This design was run with modified .lib files in place of the original ASAP7 PDK's. Gate delays, capacitances and power were changed (see the excerpt below), so these are not the results of the original ASAP7. The PDK's .lef, .gds and wire RC files are unchanged.

--- src/rtl/bpu_pkg.sv ---
// Shared branch-predictor types, constants and helpers.
// Latency: n/a (package only).
// Backpressure: n/a (package only).
`ifndef _BHT_DATA_WIDTH
`define _BHT_DATA_WIDTH 8
`endif

package bpu_pkg;

  typedef logic [1:0] pht_cnt_t;

  localparam pht_cnt_t PHT_CNT_INIT = 2'b01;
  localparam pht_cnt_t PHT_CNT_MAX  = 2'b11;
  localparam pht_cnt_t PHT_CNT_MIN  = 2'b00;

  typedef enum logic {
    PHT_ST_INIT,
    PHT_ST_READY
  } pht_state_e;

  // Saturating 2-bit step: taken moves toward strong-T, not-taken toward strong-NT.
  function automatic pht_cnt_t pht_cnt_next(input pht_cnt_t cnt, input logic taken);
    pht_cnt_t nxt;
    nxt = cnt;
    if (taken) begin
      if (cnt != PHT_CNT_MAX) nxt = cnt + 2'd1;
    end else begin
      if (cnt != PHT_CNT_MIN) nxt = cnt - 2'd1;
    end
    return nxt;
  endfunction

endpackage

--- src/rtl/pht_ram.sv ---
// 1R1W counter array, depth 2^ADDR_WIDTH x 2 bits, synchronous read.
// Latency: read data valid 1 cycle after re; write lands at the clock edge.
// Backpressure: none; read data holds while re is low, same-address read returns old data.
module pht_ram
  import bpu_pkg::*;
#(
  parameter int ADDR_WIDTH = 10
) (
  input  logic                  clk,
  input  logic                  rst_n,
  input  logic                  re,
  input  logic [ADDR_WIDTH-1:0] raddr,
  output pht_cnt_t              rdata,
  input  logic                  we,
  input  logic [ADDR_WIDTH-1:0] waddr,
  input  pht_cnt_t              wdata
);

  localparam int DEPTH = 1 << ADDR_WIDTH;

  pht_cnt_t mem [DEPTH];

  // Array write; contents are established by the post-reset sweep, not by reset.
  always_ff @(posedge clk) begin
    if (we) mem[waddr] <= wdata;
  end

  // Registered read port; holds its last value between reads.
  always_ff @(posedge clk or negedge rst_n) begin
    if (!rst_n) begin
      rdata <= PHT_CNT_INIT;
    end else if (re) begin
      rdata <= mem[raddr];
    end
  end

endmodule

--- src/rtl/pht.sv ---
// Pattern history table: 2-bit saturating counters indexed by pc ^ bhr; PHT_BYPASS_EN forwards U1 writes to reads.
// Latency: prediction 1 cycle after rd_valid; update written at end of the cycle after upd_valid.
// Backpressure: none; rd_valid/upd_valid are dropped while init_busy is high during the clear sweep.
module pht
  import bpu_pkg::*;
#(
  parameter int ADDR_WIDTH = 10,
  parameter int HIST_WIDTH = `_BHT_DATA_WIDTH
) (
  input  logic                  clk,
  input  logic                  rst_n,
  output logic                  init_busy,
  input  logic                  rd_valid,
  input  logic [31:0]           rd_pc,
  input  logic [HIST_WIDTH-1:0] rd_hist,
  output logic                  pred_valid,
  output logic                  pred_taken,
  output logic [1:0]            pred_cnt,
  input  logic                  upd_valid,
  input  logic [31:0]           upd_pc,
  input  logic [HIST_WIDTH-1:0] upd_hist,
  input  logic                  upd_taken
);

  typedef logic [ADDR_WIDTH-1:0] idx_t;

  // Index hash shared by lookups and updates; history is zero-extended.
  function automatic idx_t pht_hash(input logic [31:0] pc, input logic [HIST_WIDTH-1:0] hist);
    idx_t hext;
    hext = '0;
    hext[HIST_WIDTH-1:0] = hist;
    return pc[ADDR_WIDTH+2:3] ^ hext;
  endfunction

  pht_state_e state_q, state_d;
  idx_t       sweep_q, sweep_d;
  logic       ready;

  idx_t       rd_idx, upd_idx;
  logic       rd_fire, upd_fire;

  logic       u1_vld;
  idx_t       u1_idx;
  logic       u1_taken;
  logic       fwd_hit;
  pht_cnt_t   fwd_cnt;
  pht_cnt_t   u1_old, u1_new;

  pht_cnt_t   rd_rdata, upd_rdata;
  logic       wr_en;
  idx_t       wr_addr;
  pht_cnt_t   wr_data;

  logic       unused_pc;
  assign unused_pc = ^{rd_pc, upd_pc};

  assign ready    = (state_q == PHT_ST_READY);
  assign rd_idx   = pht_hash(rd_pc, rd_hist);
  assign upd_idx  = pht_hash(upd_pc, upd_hist);
  assign rd_fire  = rd_valid & ready;
  assign upd_fire = upd_valid & ready;

  // Sweep state and pointer registers.
  always_ff @(posedge clk or negedge rst_n) begin
    if (!rst_n) begin
      state_q <= PHT_ST_INIT;
      sweep_q <= '0;
    end else begin
      state_q <= state_d;
      sweep_q <= sweep_d;
    end
  end

  // Sweep FSM: walk every entry once, then stay READY until reset.
  always_comb begin
    state_d   = state_q;
    sweep_d   = sweep_q;
    init_busy = 1'b0;
    case (state_q)
      PHT_ST_INIT: begin
        init_busy = 1'b1;
        sweep_d   = sweep_q + 1'b1;
        if (sweep_q == '1) state_d = PHT_ST_READY;
      end
      PHT_ST_READY: begin
        state_d = PHT_ST_READY;
      end
      default: begin
        state_d = PHT_ST_INIT;
      end
    endcase
  end

  // U0 -> U1: capture the update and note whether the update now in U1 hits the same entry.
  always_ff @(posedge clk or negedge rst_n) begin
    if (!rst_n) begin
      u1_vld   <= 1'b0;
      u1_idx   <= '0;
      u1_taken <= 1'b0;
      fwd_hit  <= 1'b0;
      fwd_cnt  <= PHT_CNT_INIT;
    end else begin
      u1_vld <= upd_fire;
      if (upd_fire) begin
        u1_idx   <= upd_idx;
        u1_taken <= upd_taken;
        fwd_hit  <= u1_vld && (u1_idx == upd_idx);
        fwd_cnt  <= u1_new;
      end
    end
  end

  // U1: the array read is stale when the previous update wrote this entry, so take its result instead.
  always_comb begin
    u1_old = fwd_hit ? fwd_cnt : upd_rdata;
    u1_new = pht_cnt_next(u1_old, u1_taken);
  end

  // Single write port shared between the clear sweep and U1 writes.
  always_comb begin
    wr_en   = 1'b0;
    wr_addr = sweep_q;
    wr_data = PHT_CNT_INIT;
    if (!ready) begin
      wr_en = 1'b1;
    end else if (u1_vld) begin
      wr_en   = 1'b1;
      wr_addr = u1_idx;
      wr_data = u1_new;
    end
  end

  // Two array copies written identically so lookup and update reads never contend.
  pht_ram #(.ADDR_WIDTH(ADDR_WIDTH)) u_ram_rd (
    .clk   (clk),
    .rst_n (rst_n),
    .re    (rd_fire),
    .raddr (rd_idx),
    .rdata (rd_rdata),
    .we    (wr_en),
    .waddr (wr_addr),
    .wdata (wr_data)
  );

  pht_ram #(.ADDR_WIDTH(ADDR_WIDTH)) u_ram_upd (
    .clk   (clk),
    .rst_n (rst_n),
    .re    (upd_fire),
    .raddr (upd_idx),
    .rdata (upd_rdata),
    .we    (wr_en),
    .waddr (wr_addr),
    .wdata (wr_data)
  );

  // Prediction valid strobe, one cycle after an accepted lookup.
  always_ff @(posedge clk or negedge rst_n) begin
    if (!rst_n) begin
      pred_valid <= 1'b0;
    end else begin
      pred_valid <= rd_fire;
    end
  end

`ifdef PHT_BYPASS_EN
  logic     byp_q;
  pht_cnt_t byp_cnt_q;

  // Capture the U1 result when a lookup hits the entry being written this cycle.
  always_ff @(posedge clk or negedge rst_n) begin
    if (!rst_n) begin
      byp_q     <= 1'b0;
      byp_cnt_q <= PHT_CNT_INIT;
    end else if (rd_fire) begin
      byp_q     <= u1_vld && (u1_idx == rd_idx);
      byp_cnt_q <= u1_new;
    end
  end

  assign pred_cnt = byp_q ? byp_cnt_q : rd_rdata;
`else
  assign pred_cnt = rd_rdata;
`endif

  assign pred_taken = pred_cnt[1];

endmodule
--- config.mk ---
export PLATFORM = asap7
export DESIGN_NAME = pht
export DESIGN_NICKNAME = d
export VERILOG_FILES = /design/src/rtl/bpu_pkg.sv /design/src/rtl/pht_ram.sv /design/src/rtl/pht.sv
export SDC_FILE = /design/constraint.sdc
export NUM_CORES = 2
export LEC_CHECK = 0
export BC_NLDM_LIB_FILES = /design/modified/asap7sc7p5t_AO_RVT_FF_nldm_211120.lib /design/modified/asap7sc7p5t_INVBUF_RVT_FF_nldm_220122.lib /design/modified/asap7sc7p5t_OA_RVT_FF_nldm_211120.lib /design/modified/asap7sc7p5t_SIMPLE_RVT_FF_nldm_211120.lib /design/modified/asap7sc7p5t_SEQ_RVT_FF_nldm_220123.lib
export BUFFER_PORTS_ARGS = -buffer_cell BUFx2_ASAP7_75t_R
export CAP_MARGIN = 20
export CORE_MARGIN = 0.5
export CORE_UTILIZATION = 40
export CORNER = BC
export DETAILED_ROUTE_END_ITERATION = 16
export PLACE_DENSITY = 0.65
export SYNTH_ARGS = -nofsm -noshare
export SYNTH_HDL_FRONTEND = slang
export SYNTH_SLANG_ARGS = --single-unit
--- constraint.sdc ---
# times in ps, capacitances in fF
create_clock -name clk -period 684 [get_ports clk]
set_input_delay 136.8 -clock clk [delete_from_list [all_inputs] [get_ports clk]]
set_output_delay 136.8 -clock clk [all_outputs]
set_load 2 [all_outputs]
--- asap7_excerpts/config.mk ---
# From asap7/config.mk (excerpt)
# The design's config.mk overrides what is set with ?=.
export DONT_USE_CELLS          = *x1p*_ASAP7* *xp*_ASAP7*
export DONT_USE_CELLS          += SDF* ICG*
export PLACE_DENSITY ?= 0.60
export MIN_ROUTING_LAYER       ?= M2
export MIN_CLK_ROUTING_LAYER   ?= M4
export MAX_ROUTING_LAYER       ?= M7
--- asap7_excerpts/tech.lef ---
# From asap7/lef/asap7_tech_1x_201209.lef (excerpt)
LAYER M1
  TYPE ROUTING ;
  DIRECTION VERTICAL ;
  PITCH 0.036 ;
  WIDTH 0.018 ;
END M1
LAYER M2
  TYPE ROUTING ;
  DIRECTION HORIZONTAL ;
  WIDTH 0.018 ;
  PITCH 0.045 0.036 ;
END M2
LAYER M3
  TYPE ROUTING ;
  DIRECTION VERTICAL ;
  PITCH 0.036 ;
  WIDTH 0.018 ;
END M3
LAYER M4
  TYPE ROUTING ;
  DIRECTION HORIZONTAL ;
  PITCH 0.048 ;
  WIDTH 0.024 ;
END M4
LAYER M5
  TYPE ROUTING ;
  DIRECTION VERTICAL ;
  PITCH 0.048 ;
  WIDTH 0.024 ;
END M5
LAYER M6
  TYPE ROUTING ;
  DIRECTION HORIZONTAL ;
  PITCH 0.064 ;
  WIDTH 0.032 ;
END M6
LAYER M7
  TYPE ROUTING ;
  DIRECTION VERTICAL ;
  PITCH 0.064 ;
  WIDTH 0.032 ;
  TYPE ROUTING ;
  DIRECTION VERTICAL ;
END M7
# From asap7/lef/asap7sc7p5t_28_R_1x_220121a.lef (excerpt)
SITE asap7sc7p5t
  CLASS CORE ;
  SIZE 0.054 BY 0.270 ;
END asap7sc7p5t
--- asap7_excerpts/setRC.tcl ---
# From asap7/setRC.tcl (excerpt)
# kohm/um and fF/um, for estimates until the routed wires are extracted.
set_layer_rc -layer M2 -resistance 4.62311E-02 -capacitance 1.84542E-01
set_layer_rc -layer M3 -resistance 3.63251E-02 -capacitance 1.53955E-01
set_layer_rc -layer M4 -resistance 2.03083E-02 -capacitance 1.89434E-01
set_layer_rc -layer M5 -resistance 1.93005E-02 -capacitance 1.71593E-01
set_layer_rc -layer M6 -resistance 1.18619E-02 -capacitance 1.76146E-01
set_layer_rc -layer M7 -resistance 1.25311E-02 -capacitance 1.47030E-01
set_wire_rc -signal -resistance 3.23151E-02 -capacitance 1.73323E-01
set_wire_rc -clock -resistance 5.13971E-02 -capacitance 1.44549E-01
--- asap7_excerpts/modified/cells.lib ---
/* modified .lib: these are not the original PDK's values */
/* An excerpt, not the whole library; the values are the modified ones that the flow read. It holds,
   for a selection of cell families, the type with the most total area after synthesis. Some cells
   of the worst setup path after synthesis are included. Some of that path's arcs have their delay
   table, with only the index points near the path's slews and loads. Of an arc's conditions, only
   those that set its delay on the path are kept. The other tables are samples, cut to their first
   index points. Units and nominal conditions, the same in each file, are given once. Everything
   else is left out. */
/* /design/modified/asap7sc7p5t_AO_RVT_FF_nldm_211120.lib (modified) */
library (asap7sc7p5t_AO_RVT_FF_nldm_211120) {
  delay_model : table_lookup;
  capacitive_load_unit (1,ff);
  leakage_power_unit : "1pW";
  time_unit : "1ps";
  voltage_unit : "1V";
  nom_voltage : 0.77;
  lu_table_template (delay_template_7x7_x1) {
    variable_1 : input_net_transition;
    variable_2 : total_output_net_capacitance;
  }
  power_lut_template (power_template_7x7_x1) {
    variable_1 : input_transition_time;
    variable_2 : total_output_net_capacitance;
  }
  cell (AO32x1_ASAP7_75t_R) {
    area : 0.11664;
    pin (Y) {
      direction : output;
      function : "(A1 * A2 * A3) + (B1 * B2)";
      timing () {
        related_pin : "B1";
        timing_sense : positive_unate;
        timing_type : combinational;
        when : "(A1 * A2 * !A3 * B2)";
        cell_fall (delay_template_7x7_x1) {
          index_1 ("5, 10, 20");
          index_2 ("0.72, 1.44, 2.88");
          values ( \
            "21.657, 24.2392, 28.6002", \
            "23.0399, 25.65, 29.9911", \
            "26.3185, 28.9255, 33.2753" \
          );
        }
      }
    }
    pin (A1) {
      direction : input;
      capacitance : 0.550374;
    }
    pin (A2) {
      direction : input;
      capacitance : 0.46504;
    }
    pin (A3) {
      direction : input;
      capacitance : 0.512274;
    }
    pin (B1) {
      direction : input;
      capacitance : 0.48105;
    }
    pin (B2) {
      direction : input;
      capacitance : 0.438658;
    }
  }
  cell (AOI21x1_ASAP7_75t_R) {
    area : 0.11664;
    leakage_power () {
      value : 121.997;
    }
    pin (Y) {
      direction : output;
      function : "(!A1 * !B) + (!A2 * !B)";
      internal_power () {
        related_pin : "B";
        when : "(!A1 * !A2)";
        rise_power (power_template_7x7_x1) {
          index_1 ("5, 10");
          index_2 ("0.36, 0.72");
          values ( \
            "0.35728, 0.36254", \
            "0.351267, 0.354186" \
          );
        }
      }
    }
    pin (A1) {
      direction : input;
      capacitance : 1.22739;
    }
    pin (A2) {
      direction : input;
      capacitance : 1.07887;
    }
    pin (B) {
      direction : input;
      capacitance : 1.2292;
    }
  }
}
/* /design/modified/asap7sc7p5t_INVBUF_RVT_FF_nldm_220122.lib (modified) */
library (asap7sc7p5t_INVBUF_RVT_FF_nldm_211120) {
  lu_table_template (delay_template_7x7_x1) {
    variable_1 : input_net_transition;
    variable_2 : total_output_net_capacitance;
  }
  cell (BUFx2_ASAP7_75t_R) {
    area : 0.0729;
    leakage_power () {
      value : 151.343;
    }
    pin (Y) {
      direction : output;
      function : "A";
      timing () {
        related_pin : "A";
        timing_sense : positive_unate;
        timing_type : combinational;
        cell_fall (delay_template_7x7_x1) {
          index_1 ("10, 20, 40, 80");
          index_2 ("5.76, 11.52, 23.04");
          values ( \
            "20.6107, 27.4118, 40.6159", \
            "23.6849, 30.4447, 43.6416", \
            "28.5978, 35.4463, 48.66", \
            "35.372, 42.4102, 55.5888" \
          );
        }
      }
    }
    pin (A) {
      direction : input;
      capacitance : 0.571272;
    }
  }
  cell (INVx1_ASAP7_75t_R) {
    area : 0.04374;
    leakage_power () {
      value : 32.29;
    }
    pin (Y) {
      direction : output;
      function : "!A";
      timing () {
        related_pin : "A";
        timing_sense : negative_unate;
        timing_type : combinational;
        cell_rise (delay_template_7x7_x1) {
          index_1 ("5, 10, 20");
          index_2 ("0.72, 1.44");
          values ( \
            "5.81731, 8.02926", \
            "7.47277, 9.91282", \
            "9.81556, 13.0567" \
          );
        }
      }
    }
    pin (A) {
      direction : input;
      capacitance : 0.567484;
    }
  }
}
/* /design/modified/asap7sc7p5t_OA_RVT_FF_nldm_211120.lib (modified) */
library (asap7sc7p5t_OA_RVT_FF_nldm_211120) {
  lu_table_template (delay_template_7x7_x1) {
    variable_1 : input_net_transition;
    variable_2 : total_output_net_capacitance;
  }
  cell (OA211x2_ASAP7_75t_R) {
    area : 0.11664;
    leakage_power () {
      value : 151.621;
    }
    pin (Y) {
      direction : output;
      function : "(A1 * B * C) + (A2 * B * C)";
    }
    pin (A1) {
      direction : input;
      capacitance : 0.633164;
    }
    pin (A2) {
      direction : input;
      capacitance : 0.66739;
    }
    pin (B) {
      direction : input;
      capacitance : 0.51131;
    }
    pin (C) {
      direction : input;
      capacitance : 0.523295;
    }
  }
  cell (OA33x2_ASAP7_75t_R) {
    area : 0.1458;
    pin (Y) {
      direction : output;
      function : "(A1 * B1) + (A1 * B2) + (A1 * B3) + (A2 * B1) + (A2 * B2) + (A2 * B3) + (A3 * B1) + (A3 * B2) + (A3 * B3)";
      timing () {
        related_pin : "B1";
        timing_sense : positive_unate;
        timing_type : combinational;
        when : "(A1 * !A2 * !A3 * !B2 * !B3)";
        cell_rise (delay_template_7x7_x1) {
          index_1 ("10, 20, 40");
          index_2 ("1.44, 2.88");
          values ( \
            "30.0416, 33.9267", \
            "34.4632, 38.3407", \
            "41.7721, 45.6667" \
          );
        }
      }
    }
    pin (A1) {
      direction : input;
      capacitance : 0.676881;
    }
    pin (A2) {
      direction : input;
      capacitance : 0.642806;
    }
    pin (A3) {
      direction : input;
      capacitance : 0.717844;
    }
    pin (B1) {
      direction : input;
      capacitance : 0.717019;
    }
    pin (B2) {
      direction : input;
      capacitance : 0.694292;
    }
    pin (B3) {
      direction : input;
      capacitance : 0.759194;
    }
  }
}
/* /design/modified/asap7sc7p5t_SIMPLE_RVT_FF_nldm_211120.lib (modified) */
library (asap7sc7p5t_SIMPLE_RVT_FF_nldm_250407) {
  lu_table_template (delay_template_7x7) {
    variable_1 : input_net_transition;
    variable_2 : total_output_net_capacitance;
  }
  power_lut_template (power_template_7x7) {
    variable_1 : input_transition_time;
    variable_2 : total_output_net_capacitance;
  }
  cell (AND3x1_ASAP7_75t_R) {
    area : 0.08748;
    cell_leakage_power : 97.3683;
    leakage_power () {
      value : 97.3683;
    }
    pin (Y) {
      direction : output;
      function : "(A * B * C)";
      timing () {
        related_pin : "A";
        timing_sense : positive_unate;
        timing_type : combinational;
        cell_rise (delay_template_7x7) {
          index_1 ("5, 10");
          index_2 ("0.72, 1.44");
          values ( \
            "15.5534, 18.0812", \
            "16.7933, 19.3071" \
          );
        }
      }
    }
    pin (A) {
      direction : input;
      capacitance : 0.56839;
    }
    pin (B) {
      direction : input;
      capacitance : 0.532829;
    }
    pin (C) {
      direction : input;
      capacitance : 0.561513;
    }
  }
  cell (MAJx2_ASAP7_75t_R) {
    area : 0.13122;
    cell_leakage_power : 161.507;
    leakage_power () {
      value : 161.507;
    }
    pin (Y) {
      direction : output;
      function : "(A * B) + (A * C) + (B * C)";
      timing () {
        related_pin : "A";
        timing_sense : positive_unate;
        timing_type : combinational;
        cell_rise (delay_template_7x7) {
          index_1 ("5, 10, 20");
          index_2 ("1.44, 2.88, 5.76");
          values ( \
            "22.4394, 25.911, 31.8501", \
            "24.3896, 27.8559, 33.7805", \
            "28.2475, 31.7035, 37.6142" \
          );
        }
      }
    }
    pin (A) {
      direction : input;
      capacitance : 0.719497;
    }
    pin (B) {
      direction : input;
      capacitance : 1.36326;
    }
    pin (C) {
      direction : input;
      capacitance : 1.174;
    }
  }
  cell (NAND2x1_ASAP7_75t_R) {
    area : 0.08748;
    cell_leakage_power : 84.7064;
    leakage_power () {
      value : 84.7064;
    }
    pin (Y) {
      direction : output;
      function : "(!A) + (!B)";
      timing () {
        related_pin : "B";
        timing_sense : negative_unate;
        timing_type : combinational;
        cell_rise (delay_template_7x7) {
          index_1 ("20, 40, 80");
          index_2 ("0.72, 1.44, 2.88");
          values ( \
            "16.8776, 21.5712, 29.0049", \
            "22.3939, 28.5432, 38.3022", \
            "30.6593, 38.7563, 51.5495" \
          );
        }
      }
      internal_power () {
        related_pin : "B";
        rise_power (power_template_7x7) {
          index_1 ("5, 10");
          index_2 ("0.72, 1.44, 2.88");
          values ( \
            "0.367769, 0.40209, 0.433493", \
            "0.335427, 0.365204, 0.399839" \
          );
        }
      }
    }
    pin (A) {
      direction : input;
      capacitance : 0.873974;
    }
    pin (B) {
      direction : input;
      capacitance : 0.875246;
    }
  }
  cell (NOR2x1_ASAP7_75t_R) {
    area : 0.08748;
    cell_leakage_power : 77.0665;
    leakage_power () {
      value : 77.0665;
    }
    pin (Y) {
      direction : output;
      function : "(!A * !B)";
    }
    pin (A) {
      direction : input;
      capacitance : 0.926024;
    }
    pin (B) {
      direction : input;
      capacitance : 0.938561;
    }
  }
  cell (NOR3x1_ASAP7_75t_R) {
    area : 0.16038;
    pin (Y) {
      direction : output;
      function : "(!A * !B * !C)";
      timing () {
        related_pin : "C";
        timing_sense : negative_unate;
        timing_type : combinational;
        cell_rise (delay_template_7x7) {
          index_1 ("10, 20");
          index_2 ("0.72, 1.44");
          values ( \
            "13.0008, 15.5706", \
            "14.9965, 17.834" \
          );
        }
      }
    }
    pin (A) {
      direction : input;
      capacitance : 1.21995;
    }
    pin (B) {
      direction : input;
      capacitance : 1.18702;
    }
    pin (C) {
      direction : input;
      capacitance : 1.15362;
    }
  }
  cell (OR3x1_ASAP7_75t_R) {
    area : 0.08748;
    cell_leakage_power : 82.9996;
    leakage_power () {
      value : 82.9996;
    }
    pin (Y) {
      direction : output;
      function : "(A) + (B) + (C)";
    }
    pin (A) {
      direction : input;
      capacitance : 0.738675;
    }
    pin (B) {
      direction : input;
      capacitance : 0.692901;
    }
    pin (C) {
      direction : input;
      capacitance : 0.730283;
    }
  }
  cell (OR4x1_ASAP7_75t_R) {
    area : 0.10206;
    pin (Y) {
      direction : output;
      function : "(A) + (B) + (C) + (D)";
      timing () {
        related_pin : "B";
        timing_sense : positive_unate;
        timing_type : combinational;
        cell_fall (delay_template_7x7) {
          index_1 ("10, 20, 40, 80");
          index_2 ("0.72, 1.44");
          values ( \
            "35.5476, 39.6883", \
            "38.6297, 42.7601", \
            "44.1736, 48.4646", \
            "52.9276, 57.3058" \
          );
        }
      }
    }
    pin (A) {
      direction : input;
      capacitance : 0.742331;
    }
    pin (B) {
      direction : input;
      capacitance : 0.693419;
    }
    pin (C) {
      direction : input;
      capacitance : 0.691937;
    }
    pin (D) {
      direction : input;
      capacitance : 0.712401;
    }
  }
  cell (TIEHIx1_ASAP7_75t_R) {
    area : 0.04374;
    cell_leakage_power : 0.951331;
    leakage_power () {
      value : 0.951331;
    }
    pin (H) {
      direction : output;
      function : "1";
    }
  }
  cell (XNOR2x2_ASAP7_75t_R) {
    area : 0.16038;
    cell_leakage_power : 126.579;
    leakage_power () {
      value : 126.579;
    }
    pin (Y) {
      direction : output;
      function : "(A * B) + (!A * !B)";
    }
    pin (A) {
      direction : input;
      capacitance : 0.995661;
    }
    pin (B) {
      direction : input;
      capacitance : 0.933193;
    }
  }
  cell (XOR2x2_ASAP7_75t_R) {
    area : 0.16038;
    pin (Y) {
      direction : output;
      function : "(A * !B) + (!A * B)";
      timing () {
        related_pin : "B";
        timing_sense : negative_unate;
        timing_type : combinational;
        when : "A";
        cell_fall (delay_template_7x7) {
          index_1 ("5, 10, 20");
          index_2 ("2.88, 5.76");
          values ( \
            "21.4655, 25.1943", \
            "22.3915, 26.12", \
            "23.9146, 27.6383" \
          );
        }
      }
    }
    pin (A) {
      direction : input;
      capacitance : 0.91616;
    }
    pin (B) {
      direction : input;
      capacitance : 0.995201;
    }
  }
}
/* /design/modified/asap7sc7p5t_SEQ_RVT_FF_nldm_220123.lib (modified) */
library (asap7sc7p5t_SEQ_RVT_FF_nldm_220123) {
  lu_table_template (delay_template_7x7) {
    variable_1 : input_net_transition;
    variable_2 : total_output_net_capacitance;
  }
  power_lut_template (passive_power_template_7x1) {
    variable_1 : input_transition_time;
  }
  cell (DFFHQNx1_ASAP7_75t_R) {
    area : 0.2916;
    leakage_power () {
      value : 173.303;
    }
    pin (QN) {
      direction : output;
      function : "IQN";
      timing () {
        related_pin : "CLK";
        timing_sense : non_unate;
        timing_type : rising_edge;
        cell_rise (delay_template_7x7) {
          index_1 ("5, 10, 20");
          index_2 ("0.72, 1.44, 2.88");
          values ( \
            "32.7423, 35.9736, 41.2569", \
            "34.268, 37.4607, 42.75", \
            "36.7549, 39.9883, 45.2706" \
          );
        }
      }
    }
    pin (CLK) {
      direction : input;
      capacitance : 0.54289;
      internal_power () {
        when : "(!D * !QN)";
        fall_power (passive_power_template_7x1) {
          index_1 ("5, 10, 20");
          values ( \
            "0.802932, 0.796451, 0.790682" \
          );
        }
      }
    }
    pin (D) {
      direction : input;
      capacitance : 0.646204;
    }
    ff (IQN,IQNN) {
      clocked_on : "CLK";
      next_state : "!D";
    }
  }
}
Results with the modified .lib:
# The excerpt's cells in the synthesized netlist
[synth_cells_by_type] cell_type="DFFHQNx1" n=2048 total_area_um2=597.197
[synth_cells_by_type] cell_type="NAND2x1" n=3065 total_area_um2=268.126
[synth_cells_by_type] cell_type="AOI21x1" n=2090 total_area_um2=243.778
[synth_cells_by_type] cell_type="OA211x2" n=1748 total_area_um2=203.887
[synth_cells_by_type] cell_type="AND3x1" n=2137 total_area_um2=186.945
[synth_cells_by_type] cell_type="BUFx2" n=1638 total_area_um2=119.410
[synth_cells_by_type] cell_type="OA33x2" n=441 total_area_um2=64.298
[synth_cells_by_type] cell_type="INVx1" n=1123 total_area_um2=49.120
[synth_cells_by_type] cell_type="OR3x1" n=110 total_area_um2=9.623
[synth_cells_by_type] cell_type="OR4x1" n=61 total_area_um2=6.226
[synth_cells_by_type] cell_type="XNOR2x2" n=24 total_area_um2=3.849
[synth_cells_by_type] cell_type="XOR2x2" n=21 total_area_um2=3.368
[synth_cells_by_type] cell_type="AO32x1" n=24 total_area_um2=2.799
[synth_cells_by_type] cell_type="NOR2x1" n=26 total_area_um2=2.274
[synth_cells_by_type] cell_type="MAJx2" n=2 total_area_um2=0.262
[synth_cells_by_type] cell_type="NOR3x1" n=1 total_area_um2=0.160
[synth_cells_by_type] cell_type="TIEHIx1" n=1 total_area_um2=0.044
[synth_cells_by_type] cell_type="types not in the excerpt (25)" n=967 total_area_um2=101.929
[synth_cells_by_type] cell_type="total" n=15527 total_area_um2=1863.295

# Cell delays on the worst setup path before layout
# Ideal clock, no wire load.
[synth_path_start] path_kind="input -> register" input_arrival_ps=136.8
[synth_arcs] cell_type="XOR2x2" pins="B -> Y" edge_in_out="rise -> fall" input_transition_ps=0.0 output_load_fF=4.25 arc_delay_ps=22.3 t_out_ps=159.1
[synth_arcs] cell_type="BUFx4f" pins="A -> Y" edge_in_out="fall -> fall" input_transition_ps=15.4 output_load_fF=8.02 arc_delay_ps=19.4 t_out_ps=178.5
[synth_arcs] cell_type="BUFx3" pins="A -> Y" edge_in_out="fall -> fall" input_transition_ps=13.2 output_load_fF=6.32 arc_delay_ps=19.2 t_out_ps=197.7
[synth_arcs] cell_type="BUFx2" pins="A -> Y" edge_in_out="fall -> fall" input_transition_ps=13.5 output_load_fF=7.49 arc_delay_ps=23.7 t_out_ps=221.4
[synth_arcs] cell_type="BUFx2" pins="A -> Y" edge_in_out="fall -> fall" input_transition_ps=21.1 output_load_fF=8.38 arc_delay_ps=27.0 t_out_ps=248.4
[synth_arcs] cell_type="NAND2x1" pins="B -> Y" edge_in_out="fall -> rise" input_transition_ps=23.3 output_load_fF=0.51 arc_delay_ps=16.4 t_out_ps=264.8
[synth_arcs] cell_type="OA211x2" pins="B -> Y" edge_in_out="rise -> rise" input_transition_ps=21.1 output_load_fF=0.71 arc_delay_ps=31.5 t_out_ps=296.3
[synth_arcs] cell_type="OA33x2" pins="B1 -> Y" edge_in_out="rise -> rise" input_transition_ps=11.7 output_load_fF=0.61 arc_delay_ps=28.6 t_out_ps=324.8
[synth_arcs] cell_type="AO21x1" pins="A1 -> Y" edge_in_out="rise -> rise" input_transition_ps=10.3 output_load_fF=1.08 arc_delay_ps=15.2 t_out_ps=340.0
[synth_arcs] cell_type="AOI21x1" pins="A2 -> Y" edge_in_out="rise -> fall" input_transition_ps=10.4 output_load_fF=0.69 arc_delay_ps=7.3 t_out_ps=347.4
[synth_arcs] cell_type="OR4x1" pins="B -> Y" edge_in_out="fall -> fall" input_transition_ps=21.2 output_load_fF=0.48 arc_delay_ps=37.6 t_out_ps=384.9
[synth_arcs] cell_type="AO32x1" pins="B1 -> Y" edge_in_out="fall -> fall" input_transition_ps=12.5 output_load_fF=1.15 arc_delay_ps=25.4 t_out_ps=410.4
[synth_arcs] cell_type="NOR3x1" pins="C -> Y" edge_in_out="fall -> rise" input_transition_ps=11.4 output_load_fF=0.93 arc_delay_ps=14.1 t_out_ps=424.4
[synth_arcs] cell_type="AO211x2" pins="C -> Y" edge_in_out="rise -> rise" input_transition_ps=20.1 output_load_fF=0.65 arc_delay_ps=20.1 t_out_ps=444.5
[synth_capture] arrival_time_ps=444.5 required_ps=669.7 path_slack_ps=225.2

Results with the modified .lib:
==> reports/metrics.csv <==
metric;value;unit
ys async rst share;1.49;%
Die Span X;69.3;µm
routability cong.;0.597;
most common cell in the netlist;NAND2x1;
Tmin final;535;ps
Sequential Power Share;41.5;%
Residual DRC;0;
Skew-Pair Late Insertion Delay;105;ps
final cell count without fillers;15338;
Initial Util;40.2;%
Worst Setup SP;ready;
syn_area_per_cell;0.120;µm²
P&R area growth vs syn;0.865;%
1st-iter DRT viols;4516;
Clk pin slew, worst setup/hold paths;17;ps
clock root buffer;BUFx16f;
critical register-to-register path endpoint;u_ram_upd.mem[493][1];
drt pass-1 iters;6;
CP Class;flop to flop;
total internal power;0.00917;W
DR vias;144730;
Synth Flop Type;DFFHQNx1;
clock network power share;39.4;%
peak supply drop;3680;µV
fmax;1870;MHz
CTS Buf Count;118;
height of the die;69.3;µm
status;complete, but fails checks;
I/O pin count;90;
vias in the first global route;121666;
port bufs;45;
Psw;0.00286;W
antenna viol nets, final;0;
final hold vios;0;
Hold Crit Class;flop to flop;
Hold Buf Count CTS;0;
estimated wirelength of the detail-placed design;34100;µm
pin slew with the least headroom to its limit;340;ps
total power;0.0120;W
combinational power share;19.1;%
DR WL M3;26000;µm
GRT overflow;0;
area share of the largest cell type after synthesis;32.1;%
# diodes;0;
hold path cells;1;
Slew HR;-6.21;%
CP Max Fanout;85;
Post-Route Utilization;40.5;%
Post-CTS Setup Bufs;0;
Worst Path Required;774;ps
worst r2r src;ready;
Synth area leaders;DFFHQNx1, NAND2x1, AOI21x1, OA211x2, AND3x1;
fillers;22465;
CTS tree;built;
Commonest cells post-synth;NAND2x1, AND3x1, AOI21x1, DFFHQNx1, OA211x2;
GRT Overall Usage;12.7;%
final wirelength;53100;µm
Sw Share;23.8;%
Endpoint, Worst Hold;u_ram_upd.mem[810][1];
Crit. End Element;flop;
Yosys reg bits;2079;
post-detailed-route wirelength per cell;3.46;µm
Ys Warns;1;
HP Start;u_ram_upd.mem[810][1];
DR WL M4;7160;µm
DR vias/cell;9.44;
cell taking the most area after synthesis;DFFHQNx1;
synth unique cells;42;
Max-Cap Viols;0;
Die Area;4800;µm²
maximum clock path buffer count;4;
Final setup viols;0;
Pwr Density;6400;nW/µm²
Final Net Count;14569;
clk sinks;2079;
core area;4640;µm²
Tcrit/Tclk final;78.2;%
Lkg Pwr;1780;nW
post-cts sizing count;0;
DRT M2 WL;19000;µm
placed cell count;15120;
Worst Reg-to-Reg Cells;7;
CP Launch Type;flop;
flop-to-flop setup slack;149;ps
H-tree levels;3;
global-route wire length before repair;75700;µm
post-synthesis sequential area ratio;32.7;%
max-slew violations;92;
failing checks;max-slew violations;
Syn Inst Count;15527;
share of cells above drive strength 1;23.9;%
Worst Skew;15.9;ps
mapped cell area;1860;µm²
RSZ-0062 raised after global routing;no;
row cnt;252;
Setup TNS;0;ps
Worst EP arrival;624;ps
largest net degree at the start of global routing;132;
-- through the flow --
| stage | setup slack (ps) | cell area [µm²] | hold slack [ps] |
|---|---|---|---|
| after floorplan | 225 | 1860 | 34.3 |
| after global placement | 93.8 | 1820 | 35.1 |
| after detailed placement | 94.2 | 1820 | 35.3 |
| after CTS | 215 | 1880 | 27.4 |
| after global routing | 176 | 1880 | 35.9 |
| final | 149 | 1880 | 35.3 |
-- per-layer routing --
layer | track usage [%] | share of wire [%]
M7 | 0.00114 | 0
M6 | 0.00129 | 0.045
M5 | 1.59 | 1.9
M4 | 3.52 | 13
M3 | 26.2 | 49
M2 | 30.1 | 36
-- worst max-delay path by stage --
stage,to,slack (ps)
after floorplan,u_ram_rd.rdata[1],225
after global placement,u_ram_rd.rdata[0],94
after detailed placement,u_ram_rd.rdata[0],94
after CTS,u_ram_rd.rdata[0],215
after global routing,u_ram_rd.rdata[0],176
final,u_ram_upd.mem[493][1],149
-- critical path, cell delays in order, from the launching register on --
cell         delay (ps)
DFFASRHQNx1          66
OR2x2                61
AND2x2               23
AO21x1               34
NOR2x1               62
AND2x2               73
NAND2x1              97
AOI21x1              14
-- flip-flops by register name, summed over array words and instances (netlist names) --
signal and count:
fwd_cnt 2, fwd_hit 1, pred_valid 1, ready 1, sweep_q 10, u1_idx 10
u1_taken 1, u1_vld 1, u_ram_rd.mem 2, u_ram_rd.rdata 2, u_ram_upd.mem 2046, u_ram_upd.rdata 2
-- power groups by stage --
stage | registers [W] | logic, W | clock network [W]
finish | 0.00499 | 0.00230 | 0.00474
global route | 0.00499 | 0.00233 | 0.00488
floorplan | 0.00518 | 0.00194 | 0
global placement | 0.00518 | 0.00226 | 0
detailed placement | 0.00518 | 0.00225 | 0
CTS | 0.00500 | 0.00226 | 0.00475
-- final cells by class --
type | instances | area (µm²) | share of cell area [%]
clock buffer | 136 | 52.9 | 2.81
clock inverter | 80 | 8.86 | 0.472
inverter | 1123 | 49.1 | 2.61
multi-input combinational | 10648 | 1080 | 57.7
sequential | 2079 | 609 | 32.4
tap | 758 | 22.1 | 1.18
tie | 31 | 1.36 | 0.0721
timing repair buffer | 483 | 52.3 | 2.78
-- placed cells by master, fill, tap and decap left out, drive strengths merged, types with 31 or more instances in the layout --
cell type | synthesis | routed
DFFASRHQN | 31 | 31
BUF | 1676 | 619
INV | 1123 | 1194
AOI21 | 2090 | 2090
AO33 | 67 | 67
DFFHQN | 2048 | 2048
OA211 | 1748 | 1748
AND4 | 35 | 35
OA21 | 33 | 33
AO21 | 302 | 302
OA33 | 441 | 441
OR3 | 110 | 110
AND2 | 394 | 394
OR4 | 61 | 61
NAND2 | 3068 | 3068
TIEHI | 1 | 31
AND3 | 2137 | 2137
-- kinds of logic after synthesis --
family                   Yosys count  share of synthesized area [%]
AO/OA/AOI/OAI                   4743                           30.1
flip-flops                      2079                           32.7
other                              1                        0.00235
AND/OR/NAND/NOR                 5857                           27.6
buffers and inverters           2799                           9.23
adder cells (fa/ha/maj)            2                         0.0141
XOR/XNOR                          46                          0.397
Power figures use the tool's default switching activity.
